## src/rtl/pwm_pkg.sv

```systemverilog
// Shared types and defaults for the multi-channel PWM block.
//   pwm_mode_e : channel alignment mode (EDGE = sawtooth, CENTER = triangle)
//   NUM_CH_DEF / CNT_W_DEF : default channel count and counter width
//   ch_w()     : channel index width, never less than one bit
package pwm_pkg;

  localparam int unsigned NUM_CH_DEF = 4;
  localparam int unsigned CNT_W_DEF  = 16;

  typedef enum logic {
    EDGE   = 1'b0,
    CENTER = 1'b1
  } pwm_mode_e;

  function automatic int unsigned ch_w(int unsigned n);
    return (n > 1) ? $clog2(n) : 1;
  endfunction

endpackage

```

## src/rtl/pwm_multi_channel_if.sv

```systemverilog
// Configuration write bus for pwm_multi_channel.
//   cfg_valid  : write request (master)
//   cfg_ready  : write accepted when high together with cfg_valid (slave)
//   cfg_ch     : target channel
//   cfg_period : period (edge mode) or half-period (center mode) in clocks
//   cfg_duty   : high time in clocks
//   cfg_center : 0 = edge-aligned, 1 = center-aligned
interface pwm_multi_channel_if
  import pwm_pkg::*;
#(
  parameter int unsigned CH_W  = ch_w(NUM_CH_DEF),
  parameter int unsigned CNT_W = CNT_W_DEF
) ();

  logic             cfg_valid;
  logic             cfg_ready;
  logic [CH_W-1:0]  cfg_ch;
  logic [CNT_W-1:0] cfg_period;
  logic [CNT_W-1:0] cfg_duty;
  logic             cfg_center;

  modport master (
    output cfg_valid, cfg_ch, cfg_period, cfg_duty, cfg_center,
    input  cfg_ready
  );

  modport slave (
    input  cfg_valid, cfg_ch, cfg_period, cfg_duty, cfg_center,
    output cfg_ready
  );

endinterface

```

## src/rtl/pwm_channel.sv

```systemverilog
// One PWM channel with double-buffered configuration.
//   clk_i, rst_i    : clock, synchronous active-high reset
//   en_i, sync_i    : global run, counter restart
//   wr_i, wr_*_i    : shadow register load (period, duty, mode)
//   pend_o          : shadow holds a not-yet-applied configuration
//   active_o        : active period is non-zero
//   pwm_o, pe_o     : registered PWM output and period-end pulse
module pwm_channel
  import pwm_pkg::*;
#(
  parameter int unsigned CNT_W = CNT_W_DEF
) (
  input  logic             clk_i,
  input  logic             rst_i,
  input  logic             en_i,
  input  logic             sync_i,
  input  logic             wr_i,
  input  logic [CNT_W-1:0] wr_period_i,
  input  logic [CNT_W-1:0] wr_duty_i,
  input  pwm_mode_e        wr_mode_i,
  output logic             pend_o,
  output logic             active_o,
  output logic             pwm_o,
  output logic             pe_o
);

  typedef struct packed {
    logic [CNT_W-1:0] period;
    logic [CNT_W-1:0] duty;
    pwm_mode_e        mode;
  } cfg_t;

  localparam logic [CNT_W-1:0] CntOne = CNT_W'(1);

  cfg_t             act_q, act_d, shd_q, shd_d;
  logic             pend_q, pend_d;
  logic             run_q, run_d;    // counter is live in the current cycle
  logic             down_q, down_d;  // center mode down phase
  logic [CNT_W-1:0] cnt_q, cnt_d;
  logic             pwm_q, pwm_d, pe_q, pe_d;
  logic             apply;

  always_comb begin
    // Shadow takes over at a period boundary, on restart, or whenever the channel is idle.
    apply  = pend_q && (sync_i || !en_i || !run_q || pe_q);
    act_d  = apply ? shd_q : act_q;
    shd_d  = shd_q;
    pend_d = pend_q && !apply;
    if (wr_i) begin
      shd_d  = '{period: wr_period_i, duty: wr_duty_i, mode: wr_mode_i};
      pend_d = 1'b1;
    end

    run_d  = en_i && (act_d.period != '0);
    cnt_d  = '0;
    down_d = 1'b0;
    // A fresh start or restart begins at zero; otherwise advance with the outgoing config,
    // which lands on zero/up exactly when a new config is applied at the period end.
    if (run_d && run_q && !sync_i) begin
      if (act_q.mode == EDGE) begin
        cnt_d = (cnt_q == act_q.period - CntOne) ? '0 : cnt_q + CntOne;
      end else if (!down_q) begin
        down_d = (cnt_q == act_q.period - CntOne);
        cnt_d  = down_d ? cnt_q : cnt_q + CntOne;
      end else begin
        down_d = (cnt_q != '0);
        cnt_d  = down_d ? cnt_q - CntOne : '0;
      end
    end

    pwm_d = run_d && (cnt_d < act_d.duty);
    pe_d  = run_d && ((act_d.mode == EDGE) ? (cnt_d == act_d.period - CntOne)
                                           : (down_d && (cnt_d == '0)));
  end

  always_ff @(posedge clk_i) begin
    if (rst_i) begin
      act_q  <= '0;
      shd_q  <= '0;
      pend_q <= 1'b0;
      run_q  <= 1'b0;
      down_q <= 1'b0;
      cnt_q  <= '0;
      pwm_q  <= 1'b0;
      pe_q   <= 1'b0;
    end else begin
      act_q  <= act_d;
      shd_q  <= shd_d;
      pend_q <= pend_d;
      run_q  <= run_d;
      down_q <= down_d;
      cnt_q  <= cnt_d;
      pwm_q  <= pwm_d;
      pe_q   <= pe_d;
    end
  end

  assign pend_o   = pend_q;
  assign active_o = (act_q.period != '0);
  assign pwm_o    = pwm_q;
  assign pe_o     = pe_q;

endmodule

```

## src/rtl/pwm_multi_channel.sv

```systemverilog
// Multi-channel PWM generator: config decode, ready mux and busy reduction around
// NUM_CH pwm_channel instances.
//   clk, rst        : clock, synchronous active-high reset
//   enable          : global run; low holds all channels idle
//   sync_in         : restart all channel counters
//   cfg             : configuration write bus (slave side)
//   pwm_out         : registered PWM outputs
//   period_end      : one-cycle pulse on the last cycle of each channel period
//   busy            : enable high and at least one channel has a non-zero period
module pwm_multi_channel
  import pwm_pkg::*;
#(
  parameter int unsigned NUM_CH = NUM_CH_DEF,
  parameter int unsigned CNT_W  = CNT_W_DEF,
  parameter int unsigned CH_W   = ch_w(NUM_CH)
) (
  input  logic                clk,
  input  logic                rst,
  input  logic                enable,
  input  logic                sync_in,
  pwm_multi_channel_if.slave  cfg,
  output logic [NUM_CH-1:0]   pwm_out,
  output logic [NUM_CH-1:0]   period_end,
  output logic                busy
);

  localparam int unsigned NumSlots = 2 ** CH_W;

  logic [NUM_CH-1:0]   pend;
  logic [NUM_CH-1:0]   active;
  logic [NumSlots-1:0] pend_slot;
  logic                xfer;

  // Unpopulated channel indices read as never pending, so writes to them are
  // accepted and dropped.
  always_comb begin
    pend_slot              = '0;
    pend_slot[NUM_CH-1:0]  = pend;
  end

  assign cfg.cfg_ready = !pend_slot[cfg.cfg_ch];
  assign xfer          = cfg.cfg_valid && cfg.cfg_ready;
  assign busy          = enable && (|active);

  for (genvar i = 0; i < NUM_CH; i++) begin : g_ch
    pwm_channel #(
      .CNT_W (CNT_W)
    ) u_ch (
      .clk_i       (clk),
      .rst_i       (rst),
      .en_i        (enable),
      .sync_i      (sync_in),
      .wr_i        (xfer && (cfg.cfg_ch == CH_W'(i))),
      .wr_period_i (cfg.cfg_period),
      .wr_duty_i   (cfg.cfg_duty),
      .wr_mode_i   (pwm_mode_e'(cfg.cfg_center)),
      .pend_o      (pend[i]),
      .active_o    (active[i]),
      .pwm_o       (pwm_out[i]),
      .pe_o        (period_end[i])
    );
  end

endmodule

```

## src/flat_wrapper.sv

```systemverilog
// flat-port wrapper written by rule: the top's interface ports become plain ports
module pwm_multi_channel_flat import pwm_pkg::*;
#(
  parameter int unsigned NUM_CH = NUM_CH_DEF,
  parameter int unsigned CNT_W  = CNT_W_DEF,
  parameter int unsigned CH_W   = ch_w(NUM_CH)
)
  (clk, rst, enable, sync_in, pwm_out, period_end, busy, cfg_cfg_valid, cfg_cfg_ch, cfg_cfg_period, cfg_cfg_duty, cfg_cfg_center, cfg_cfg_ready);
  pwm_multi_channel_if #(.CH_W(CH_W), .CNT_W(CNT_W)) cfg_i ();
  input  logic clk;
  input  logic rst;
  input  logic enable;
  input  logic sync_in;
  output logic [NUM_CH-1:0] pwm_out;
  output logic [NUM_CH-1:0] period_end;
  output logic busy;
  input wire logic [$bits(cfg_i.cfg_valid)-1:0] cfg_cfg_valid;
  input wire logic [$bits(cfg_i.cfg_ch)-1:0] cfg_cfg_ch;
  input wire logic [$bits(cfg_i.cfg_period)-1:0] cfg_cfg_period;
  input wire logic [$bits(cfg_i.cfg_duty)-1:0] cfg_cfg_duty;
  input wire logic [$bits(cfg_i.cfg_center)-1:0] cfg_cfg_center;
  output wire logic [$bits(cfg_i.cfg_ready)-1:0] cfg_cfg_ready;
  assign cfg_i.cfg_valid = cfg_cfg_valid;
  assign cfg_i.cfg_ch = cfg_cfg_ch;
  assign cfg_i.cfg_period = cfg_cfg_period;
  assign cfg_i.cfg_duty = cfg_cfg_duty;
  assign cfg_i.cfg_center = cfg_cfg_center;
  assign cfg_cfg_ready = cfg_i.cfg_ready;
  pwm_multi_channel #(.NUM_CH(NUM_CH), .CNT_W(CNT_W), .CH_W(CH_W)) u_core (.clk(clk), .rst(rst), .enable(enable), .sync_in(sync_in), .cfg(cfg_i), .pwm_out(pwm_out), .period_end(period_end), .busy(busy));
endmodule
```

## config.mk

```make
export PLATFORM = asap7
export DESIGN_NAME = pwm_multi_channel_flat
export DESIGN_NICKNAME = d
export VERILOG_FILES = /design/src/rtl/pwm_pkg.sv /design/src/rtl/pwm_multi_channel_if.sv /design/src/rtl/pwm_channel.sv /design/src/rtl/pwm_multi_channel.sv /design/src/flat_wrapper.sv
export SDC_FILE = /design/constraint.sdc
export NUM_CORES = 1
export LEC_CHECK = 0
export BUFFER_PORTS_ARGS = -buffer_cell BUFx2_ASAP7_75t_R
export CORE_MARGIN = 1
export CORE_UTILIZATION = 44
export CORNER = BC
export CTS_CLUSTER_DIAMETER = 20
export CTS_CLUSTER_SIZE = 16
export DETAILED_ROUTE_END_ITERATION = 10
export PLACE_DENSITY = 0.64
export SLEW_MARGIN = 20
export SYNTH_ARGS = -nofsm -noshare
export SYNTH_HDL_FRONTEND = slang
export SYNTH_SLANG_ARGS = --single-unit
```

## constraint.sdc

```tcl
# times in ps, capacitances in fF
create_clock -name clk -period 550 [get_ports clk]
set_input_delay 110 -clock clk [delete_from_list [all_inputs] [get_ports clk]]
set_output_delay 110 -clock clk [all_outputs]
set_load 5 [all_outputs]
```

==> flow_summary.toml, run 1 <==
[run_status]
status = "completed"

[worst_setup_path]
path_max_fanout = 17
rrSetupSlack_ps = 65
path_cells = "AND4x1, AND2x4, AND5x1, OR4x1, AND5x2, AO21x1, OA31x2, OR2x2, AND4x1, AND5x1, AND5x1, AO31x2"
max_stage_delay_ps = 69
arrival_ps = 549
critPathCaptureType = "flop"
cp_slowest_cell = "AND4x1"
cp-start-kind = "flop"
crit_top_cell = "AND5x1"
required_ps = 614
path_class = "flop to flop"

[job]
cap_violations = 0

[floorplan]
top_level_ports = 50
initial_core_util_pct = 44.4
die_w_um = 31.1
dieArea_sq_um = 965
core_area_sq_um = 838
row_count = 107
die_h_um = 31.1

[synthesis]
synth_cells = 3019
synth_flop_cell = "DFFHQNx1"
yosysMostFrequentCell = "DFFHQNx1"
synth-xor-area-share_pct = 9.46
yosys.area.top_type = "DFFHQNx1"
yosys_warnings = 1
yosysTopAreaCellShare_pct = 27.3
yosys.area_share.simple_pct = 32.2
ys_top_cells_by_count = "DFFHQNx1 (348), AND3x1 (247), NAND2x1 (235), AO21x1 (215), BUFx2 (205)"
async_reset_ff_share_pct = 0
syn_nets = 3059
avgSynthCellArea_sq_um = 0.123
synth.distinct_cells = 54
synth_comb_area_leader = "simple AND/OR/NAND/NOR gates"
synthTopCellsByArea = "DFFHQNx1 (27%), XNOR2x2 (6.2%), AND3x1 (5.8%)"
synth_compound_area_share_pct = 23.4
syn-cell-area_sq_um = 372
synth_seq_cells = 348
seq_area_frac_synth_pct = 27.3
synthAdderAreaFrac_pct = 0.741

[final_layout]
area_growth_pct = 0.863
finish.utilization_pct = 44.8
stdcell_count = 3151
nNetsFinal = 2924
drive_gt1_share_pct = 31.1
n_antenna_cell = 0

[detailed_routing]
finalWirelength_um = 9570
viasPerCell = 9.06
avgRoutedWirePerCell_um = 3.04
num_vias = 28542
first_iter_violations = 621
ant_nets = 0
drcViolationCount = 0
drt_pass1_iterations = 4

[power_and_ir_drop]
seqPwrFrac_pct = 43.4
switching_power_uw = 692
p_sw_share_pct = 28.7
power_density_mw_per_mm2 = 6420
power_leakage_uw = 0.257
ir_drop_mv = 3.24
power.share.clock_pct = 30.7
pwr-share-comb_pct = 25.9
internal_power_uw = 1720

[hold_path]
min_path_type = "flop to flop"

[placement]
io_buffers = 49
place_inst = 3125
post-place-ws_ps = 21.0
gp_congestion = 0.611
dp_hpwl_um = 7110

[grt]
grt_pass1_vias = 24598
grt.overflow.total = 0
grt_pass1_wl_um = 14100
grt_max_degree = 95
grt_use_total_pct = 11.4

[cts]
ctsHoldBuffers = 0
clockBufferDepth = 3
clk_latency_ps = 75
cts_resized = 0
clkSinkCount = 348
htreeDepth = 1
postCtsSetupRepairBufs = 0
clk_pin_slew_ps = 12
tritoncts = "built"
cts_root_buffer = "BUFx8"
cts_buffers = 25

[sta]
hold_viol = 0
rsz0062_at_grt = "false"
clock_skew_ps = 7.97
worstMarginPinSlew_ps = 249
clock.fmax_mhz = 2060
period_needed_ps = 485
slew_viol_final = 0
setup_viol = 0
setup_tns_ps = 0
maxSlewHeadroom_pct = 22.1
min_period_over_period_pct = 88.1
fin_ws_ps = 65.3
==> registers in the layout (all words and copies together) (netlist names) <==
name / count
u_core.g_ch.u_ch.act_q: 132
u_core.g_ch.u_ch.shd_q: 132
u_core.g_ch.u_ch.cnt_q: 64
u_core.g_ch.u_ch.down_q: 4
u_core.g_ch.u_ch.pe_o: 4
u_core.g_ch.u_ch.pend_o: 4
u_core.g_ch.u_ch.pwm_o: 4
u_core.g_ch.u_ch.run_q: 4
==> cell families (layout without fill, tap and decap cells) <==
kind of cell | Yosys count | in the layout
and+or+nand+nor | 1270 | 1270
AOI/OAI and AO/OA | 757 | 757
buffers and inverters | 404 | 268
DFF | 348 | 348
xor gates and xnor gates | 219 | 219
adders and majority gates | 21 | 21
==> metrics by stage <==
stage / cell area, sq um / power (uW) / hold WS (ps)
after floorplan: 372 / 1620 / 42.9
after global placement: 367 / 1690 / 44.9
after detailed placement: 367 / 1690 / 44.5
after CTS: 375 / 2410 / 45.0
after global routing: 375 / 2460 / 45.4
final: 375 / 2410 / 44.8
==> routing by layer <==
layer  GRT usage, %  routed length (um)  up-vias
M3             23.9                4740     1909
M7                0                   0        -
M1                -                   -    10421
M4             2.04                 916      155
M5             1.47                 167        0
M2             27.6                3740    16057
M6                0                   0        0
==> power groups by stage <==
stage / logic, uW / registers [uW] / clock network [uW]
floorplan: 558 / 1060 / 0
global placement: 612 / 1070 / 0
detailed placement: 617 / 1070 / 0
CTS: 620 / 1050 / 742
global route: 644 / 1050 / 770
finish: 623 / 1040 / 739
==> worst paths after layout <==
| check | from | to | depth (start not counted) |
|---|---|---|---|
| worst min-delay path | u_core.g_ch[3].u_ch.act_q[3] | u_core.g_ch[3].u_ch.act_q[3] | 2 |
| worst max-delay path | u_core.g_ch[3].u_ch.act_q[19] | u_core.g_ch[3].u_ch.pe_o | 12 |
| worst min register to register | u_core.g_ch[3].u_ch.act_q[3] | u_core.g_ch[3].u_ch.act_q[3] | 2 |
| worst max register to register | u_core.g_ch[3].u_ch.act_q[19] | u_core.g_ch[3].u_ch.pe_o | 12 |
==> worst max-delay path: cells and delay by family, from the launching register on <==
family	cells	cell delay [ps]
AND/OR/NAND/NOR	9	305
AO/OA/AOI/OAI	3	102
flip-flops	1	52
==> cell usage in the layout (no fill, tap or decap), types with 82 or more instances in the layout <==
cell type	count
DFFHQNx1	348
AND3x1	247
NAND2x1	235
AO21x1	215
NOR2x1	198
OA211x2	181
AND2x2	171
INVx1	163
XNOR2x2	144
OR3x1	114
OA21x2	96
AOI21x1	86
AND4x1	82
==> area by class of cell <==
class / count / area (sq um)
flip-flops and latches: 348 / 101
inverters: 166 / 7.35
multi-input cells: 2267 / 245
clock buffers: 25 / 7.58
repair buffers: 76 / 6.01
well taps: 268 / 7.81
clock inverters: 1 / 0.0729
fillers: 4132 / 463
No activity file was read; power rests on OpenSTA's default activity.
==> run 2, diff against run 1 <==
--- a/config.mk
+++ b/config.mk
@@ -5,6 +5,7 @@
 export SDC_FILE = /design/constraint.sdc
 export NUM_CORES = 1
 export LEC_CHECK = 0
+export ABC_AREA = 1
 export BUFFER_PORTS_ARGS = -buffer_cell BUFx2_ASAP7_75t_R
 export CORE_MARGIN = 1
 export CORE_UTILIZATION = 44
@@ -13,6 +14,8 @@
 export CTS_CLUSTER_SIZE = 16
 export DETAILED_ROUTE_END_ITERATION = 10
 export PLACE_DENSITY = 0.64
+export REMOVE_ABC_BUFFERS = 1
+export SKIP_LAST_GASP = 1
 export SLEW_MARGIN = 20
 export SYNTH_ARGS = -nofsm -noshare
 export SYNTH_HDL_FRONTEND = slang
==> run 2 against run 1 <==
Clock-buffer cell count is the same. Die area grew 12%. Global-route usage shrank 1.1 points. Core utilization grew 0.46 points. Total power grew 0.14%. Final cell count grew 21%. Combinational power grew 1%. Routed wire length shrank 2.1%.
==> flow_summary.toml, run 2 <==
[sta]
maxSlewHeadroom_pct = 27.0
rsz0062_at_grt = "false"
min_period_over_period_pct = 85.6
setup_viol = 0
hold_viol = 0
setup_tns_ps = 0
clock.fmax_mhz = 2120
slew_viol_final = 0
clock_skew_ps = 6.97
worstMarginPinSlew_ps = 234
whs_ps = 45.4
period_needed_ps = 471

[power_and_ir_drop]
power_density_mw_per_mm2 = 5620
total_power_uw = 2410
power_leakage_uw = 0.288
ir_drop_mv = 3.78

[worst_setup_path]
critPathCaptureType = "flop"
arrival_ps = 531
path_class = "flop to flop"
cp-start-kind = "flop"
path_max_fanout = 16
required_ps = 610

[synthesis]
yosys_warnings = 1
synth-xor-area-share_pct = 9.48
synth.distinct_cells = 40
synth_comb_area_leader = "simple AND/OR/NAND/NOR gates"
yosys.area_share.simple_pct = 37.9
async_reset_ff_share_pct = 0
synth_compound_area_share_pct = 20.7
yosys.area.top_type = "DFFHQNx1"
synth_cells = 3601
avgSynthCellArea_sq_um = 0.117
ys_top_cells_by_count = "NAND2x1 (660), NOR2x1 (513), INVx1 (391), DFFHQNx1 (348), OAI21x1 (251)"
syn-cell-area_sq_um = 420
seq_area_frac_synth_pct = 24.2
yosysMostFrequentCell = "NAND2x1"
synth_seq_cells = 348
synthAdderAreaFrac_pct = 0.188
synthTopCellsByArea = "DFFHQNx1 (24%), NAND2x1 (14%), NOR2x1 (11%)"
yosysTopAreaCellShare_pct = 24.2
synth_flop_cell = "DFFHQNx1"

[grt]
grt.overflow.total = 0
grt_use_total_pct = 10.3
grt_pass1_vias = 24952
grt_max_degree = 112
top_usage_layer = "M2"
grt_pass1_wl_um = 14100
gr-usage-m3_pct = 21.1
grt_util_m4_pct = 1.76
grt_use_m2_pct = 25.9

[floorplan]
dieArea_sq_mm = 0.00108
die_h_um = 32.9
die_w_um = 32.9
initial_core_util_pct = 44.2
row_count = 114
core_area_sq_um = 949
top_level_ports = 50

[placement]
place_inst = 3789
io_buffers = 49
gp_congestion = 0.594
dpl-instance-area_sq_um = 421
dp_hpwl_um = 7330

[cts]
htreeDepth = 1
ctsHoldBuffers = 0
cts_resized = 0
postCtsSetupRepairBufs = 0
clkSinkCount = 348
cts_buffers = 25
cts_root_buffer = "BUFx8"
clk_pin_slew_ps = 11
clockBufferDepth = 3
tritoncts = "built"
clk_latency_ps = 76

[detailed_routing]
ant_nets = 0
first_iter_violations = 453
avgRoutedWirePerCell_um = 2.45
num_vias = 27975
finalWirelength_um = 9360
drcViolationCount = 0
drt_pass1_iterations = 4
viasPerCell = 7.33

[final_layout]
nNetsFinal = 3571
num-fill-cells = 5044
n_antenna_cell = 0
final_common_cell = "NAND2x1"
final_cell_area_sq_um = 429
stdcell_count = 3817
top_regs = "u_core.g_ch.u_ch.act_q (132), u_core.g_ch.u_ch.shd_q (132), u_core.g_ch.u_ch.cnt_q (64)"
drive_gt1_share_pct = 22.1
final_cell_mix = "NAND2x1 (658), NOR2x1 (513), INVx1 (390), DFFHQNx1 (348), OAI21x1 (251)"
area_growth_pct = 2.21

[hold_path]
min_path_type = "flop to flop"

[job]
cap_violations = 0

[run_status]
status = "completed"
[run 2: cell count changes in the layout (fill, tap and decap cells not counted), sizes merged, moves of 83 or more]
cell   change
AND3     -188
NOR2     +326
NAND2    +436
INV      +235
AOI21    +113
OAI21    +203
NAND3     +83
OR3      -114
XOR2     +134
XNOR2    -105
AO21     -104
[run 2: metrics by stage]
step | setup slack, ps | util [%]
after CTS | 81.1 | 45.2
after global placement | 30.3 | 44.4
final | 79.2 | 45.2
after detailed placement | 24.1 | 44.4
after floorplan | -104 | -
after global routing | 59.8 | 45.2
[run 2: worst max-delay path, cell delays in order (launching register included)]
cell and delay (ps):
DFFHQNx1 50, NAND2x1 30, NOR2x2 25, NAND2x2 19, NOR2x1 19, NAND2x1 21, AOI21x1 13, AOI21x1 21
NOR3x1 39, NAND2x2 51, AOI21x1 16, NOR2x1 13, NOR2x1 15, NAND2x1 20, INVx1 14, NOR2x1 15
NOR3x1 18, NAND2x1 19, NOR2x1 13, AOI21x1 12
[run 2: final cells by class]
class / instances / area (sq um) / share of cell area, %
clock buffer: 25 / 7.58 / 1.77
clock inverter: 2 / 0.219 / 0.0510
inverter: 400 / 17.7 / 4.12
multi-input combinational: 2678 / 287 / 66.8
sequential: 348 / 101 / 23.6
tap: 286 / 8.34 / 1.94
timing repair buffer: 78 / 6.95 / 1.62
[run 2: logic make-up after synthesis]
group                      after synthesis
AOI/OAI and AO/OA                      774
buffers and inverters                  575
xor gates and xnor gates               248
and+or+nand+nor                       1650
DFF                                    348
adders and majority gates                6
[run 2: path summary, 6_finish.rpt]
kind / from / end / slack (ps) / depth (start not counted)
worst min register to register: u_core.g_ch[0].u_ch.act_q[1] / u_core.g_ch[0].u_ch.act_q[1] / 45 / 2
worst min-delay path: u_core.g_ch[0].u_ch.act_q[1] / u_core.g_ch[0].u_ch.act_q[1] / 45 / 2
worst max-delay path: u_core.g_ch[0].u_ch.act_q[18] / u_core.g_ch[0].u_ch.pwm_o / 79 / 19
worst max register to register: u_core.g_ch[0].u_ch.act_q[18] / u_core.g_ch[0].u_ch.pwm_o / 79 / 19
[run 2: where the power goes]
part	internal, uW	switching, uW
combinational	265	364
clock	395	355
sequential	1000	27.9
[run 2: layer usage]
metal,vias to the layer above,part of all wire [%],routed length [um]
M1,11313,-,-
M2,15500,43,3990
M3,1079,49,4590
M4,83,7.2,671
M5,0,1.2,112
M6,0,0,0
M7,-,0,0
==> run 3, diff against run 2 <==
--- a/config.mk
+++ b/config.mk
@@ -6,7 +6,7 @@
 export NUM_CORES = 1
 export LEC_CHECK = 0
 export ABC_AREA = 1
-export BUFFER_PORTS_ARGS = -buffer_cell BUFx2_ASAP7_75t_R
+export BUFFER_PORTS_ARGS = -buffer_cell BUFx4_ASAP7_75t_R
 export CORE_MARGIN = 1
 export CORE_UTILIZATION = 44
 export CORNER = BC
==> constraint.sdc (replaced) <==
# times in ps, capacitances in fF
create_clock -name clk -period 460 [get_ports clk]
set_input_delay 92 -clock clk [delete_from_list [all_inputs] [get_ports clk]]
set_output_delay 92 -clock clk [all_outputs]
set_load 5 [all_outputs]
==> run 3 against run 2 <==
Clock-buffer cell count unchanged. Sequential power increased by 19%. Routed wire length increased by 2.0%. Die area unchanged. Worst setup slack got worse by 49 ps. Clock skew increased by 1.8 ps. Maximum frequency increased by 9.6%. First-iteration DRC count decreased by 8.4%. Hold slack improved by 0.43 ps. Core utilization increased by 1.2 points. Global-route usage increased by 0.22 points. Register-to-register slack got worse by 49 ps. Critical endpoint is now u_core.g_ch[2].u_ch.pwm_o. Largest cell class unchanged. Highest routed layer unchanged.
==> flow_summary.toml, run 3 (synthesis gave the netlist of run 2 again) <==
[detailed_routing]
finalWirelength_um = 9550
wl_m4_um = 634
drt_pass1_iterations = 4
num_vias = 28644
ant_nets = 0
viasPerCell = 7.31
m2_length_um = 4090
route.m3.wl_um = 4740
drcViolationCount = 0
first_iter_violations = 415
avgRoutedWirePerCell_um = 2.44

[sta]
fin_ws_ps = 30.6
setup_tns_ps = 0
whs_ps = 45.8
maxSlewHeadroom_pct = 33.8
rsz0062_at_grt = "false"
clock.fmax_mhz = 2330
period_needed_ps = 429
hold_viol = 0
min_period_over_period_pct = 93.3
clock_skew_ps = 8.76
worstMarginPinSlew_ps = 212
slew_viol_final = 0
setup_viol = 0

[worst_setup_path]
r2r_start = "u_core.g_ch[2].u_ch.act_q[18]"
path_class = "flop to flop"
critPathCaptureType = "flop"
arrival_ps = 494
path_cells = "NAND2x2, NOR2x2, NAND2x2, NOR2x2, NAND2x2, INVx3, NOR2x1, XOR2x2, NOR2x1, NAND2x2, NOR2x1, NAND2x1, AOI21x1, OAI21x1, XOR2x2, NOR3x1, NAND2x1, NOR3x1, AOI21x1"
cp-start-kind = "flop"
cp_slowest_cell = "DFFHQNx1"
startpoint = "u_core.g_ch[2].u_ch.act_q[18]"
path_max_fanout = 8
max_stage_delay_ps = 54
rrSetupSlack_ps = 31
crit_top_cell = "NAND2x2"
crit_buf_inv = 1
required_ps = 525
crit_family = "simple AND/OR/NAND/NOR gates"

[cts]
tritoncts = "built"
clkSinkCount = 348
htreeDepth = 1
clk_latency_ps = 77
cts_resized = 0
clk_pin_slew_ps = 11
ctsHoldBuffers = 0
cts_root_buffer = "BUFx8"
clockBufferDepth = 3
postCtsSetupRepairBufs = 0
cts_buffers = 25

[grt]
grt_pass1_vias = 25395
grt_pass1_wl_um = 14400
gr-usage-m3_pct = 21.7
grt_use_m2_pct = 26.7
grt_max_degree = 74
top_usage_layer = "M2"
grt_util_m4_pct = 1.37
grt_use_total_pct = 10.5
grt.overflow.total = 0

[power_and_ir_drop]
ir_drop_mv = 3.97
power_leakage_uw = 0.303
power_density_mw_per_mm2 = 6620
total_power_uw = 2910

[job]
cap_violations = 0

[final_layout]
multiInputGateArea_sq_um = 287
area_growth_pct = 4.83
final_cell_mix = "NAND2x1 (658), NOR2x1 (513), INVx1 (390), DFFHQNx1 (348), OAI21x1 (251)"
final_common_cell = "NAND2x1"
register_area_sq_um = 101
n_antenna_cell = 0
nNetsFinal = 3670
num-fill-cells = 5009
drive_gt1_share_pct = 24.2
top_regs = "u_core.g_ch.u_ch.act_q (132), u_core.g_ch.u_ch.shd_q (132), u_core.g_ch.u_ch.cnt_q (64)"

[placement]
post-place-ws_ps = -1.52
gp_congestion = 0.594
io_buffers = 49
dp_hpwl_um = 7600

[hold_path]
min_path_type = "flop to flop"
hold_start = "u_core.g_ch[3].u_ch.act_q[1]"

[run_status]
status = "completed"

[floorplan]
initial_core_util_pct = 44.2
core_area_sq_um = 949
row_count = 114
dieArea_sq_mm = 0.00108
top_level_ports = 50
die_h_um = 32.9
die_w_um = 32.9
-- run 3: area by class of cell --
cell class	count	area share (%)
Clock buffer	25	1.72
Clock inverter	2	0.0497
Inverter	400	4.02
Multi-Input combinational cell	2678	65.2
Sequential cell	348	23.1
Tap cell	286	1.89
Timing Repair Buffer	177	4.08
-- run 3: power by group --
part / total [uW] / internal (uW) / switching [uW] / leakage [uW]
sequential: 1230 / 1200 / 31.7 / 0.0571
combinational: 781 / 337 / 444 / 0.238
clock: 902 / 473 / 428 / 0.00781
total: 2910 / 2010 / 904 / 0.303
-- run 3: metrics by stage --
step                      utilization [%]  instance area [sq um]  std cells
final                                46.4                    440       3916
after detailed placement             45.5                    432       3888
after global placement               45.5                    432       3888
after floorplan                         -                    406       3426
after global routing                 46.4                    440       3916
after CTS                            46.3                    440       3915
-- run 3: layer usage --
metal	vias to the layer above	share of wire (%)
M4	73	6.6
M6	0	0
M1	11513	-
M3	1053	50
M5	0	0.97
M7	-	0
M2	16005	43
-- run 3: worst reg2reg max path: stages, from the launching register on --
cell	delay (ps)
DFFHQNx1	54
NAND2x2	18
NOR2x2	20
NAND2x2	19
NOR2x2	18
NAND2x2	18
INVx3	9
NOR2x1	13
XOR2x2	30
NOR2x1	16
NAND2x2	24
NOR2x1	39
NAND2x1	21
AOI21x1	12
OAI21x1	25
XOR2x2	35
NOR3x1	14
NAND2x1	13
NOR3x1	13
AOI21x1	10
-- run 3: final timing paths --
check,depth (start not counted),to
max,19,u_core.g_ch[2].u_ch.pwm_o
min,2,u_core.g_ch[3].u_ch.act_q[1]
max reg2reg,19,u_core.g_ch[2].u_ch.pwm_o
min reg2reg,2,u_core.g_ch[3].u_ch.act_q[1]
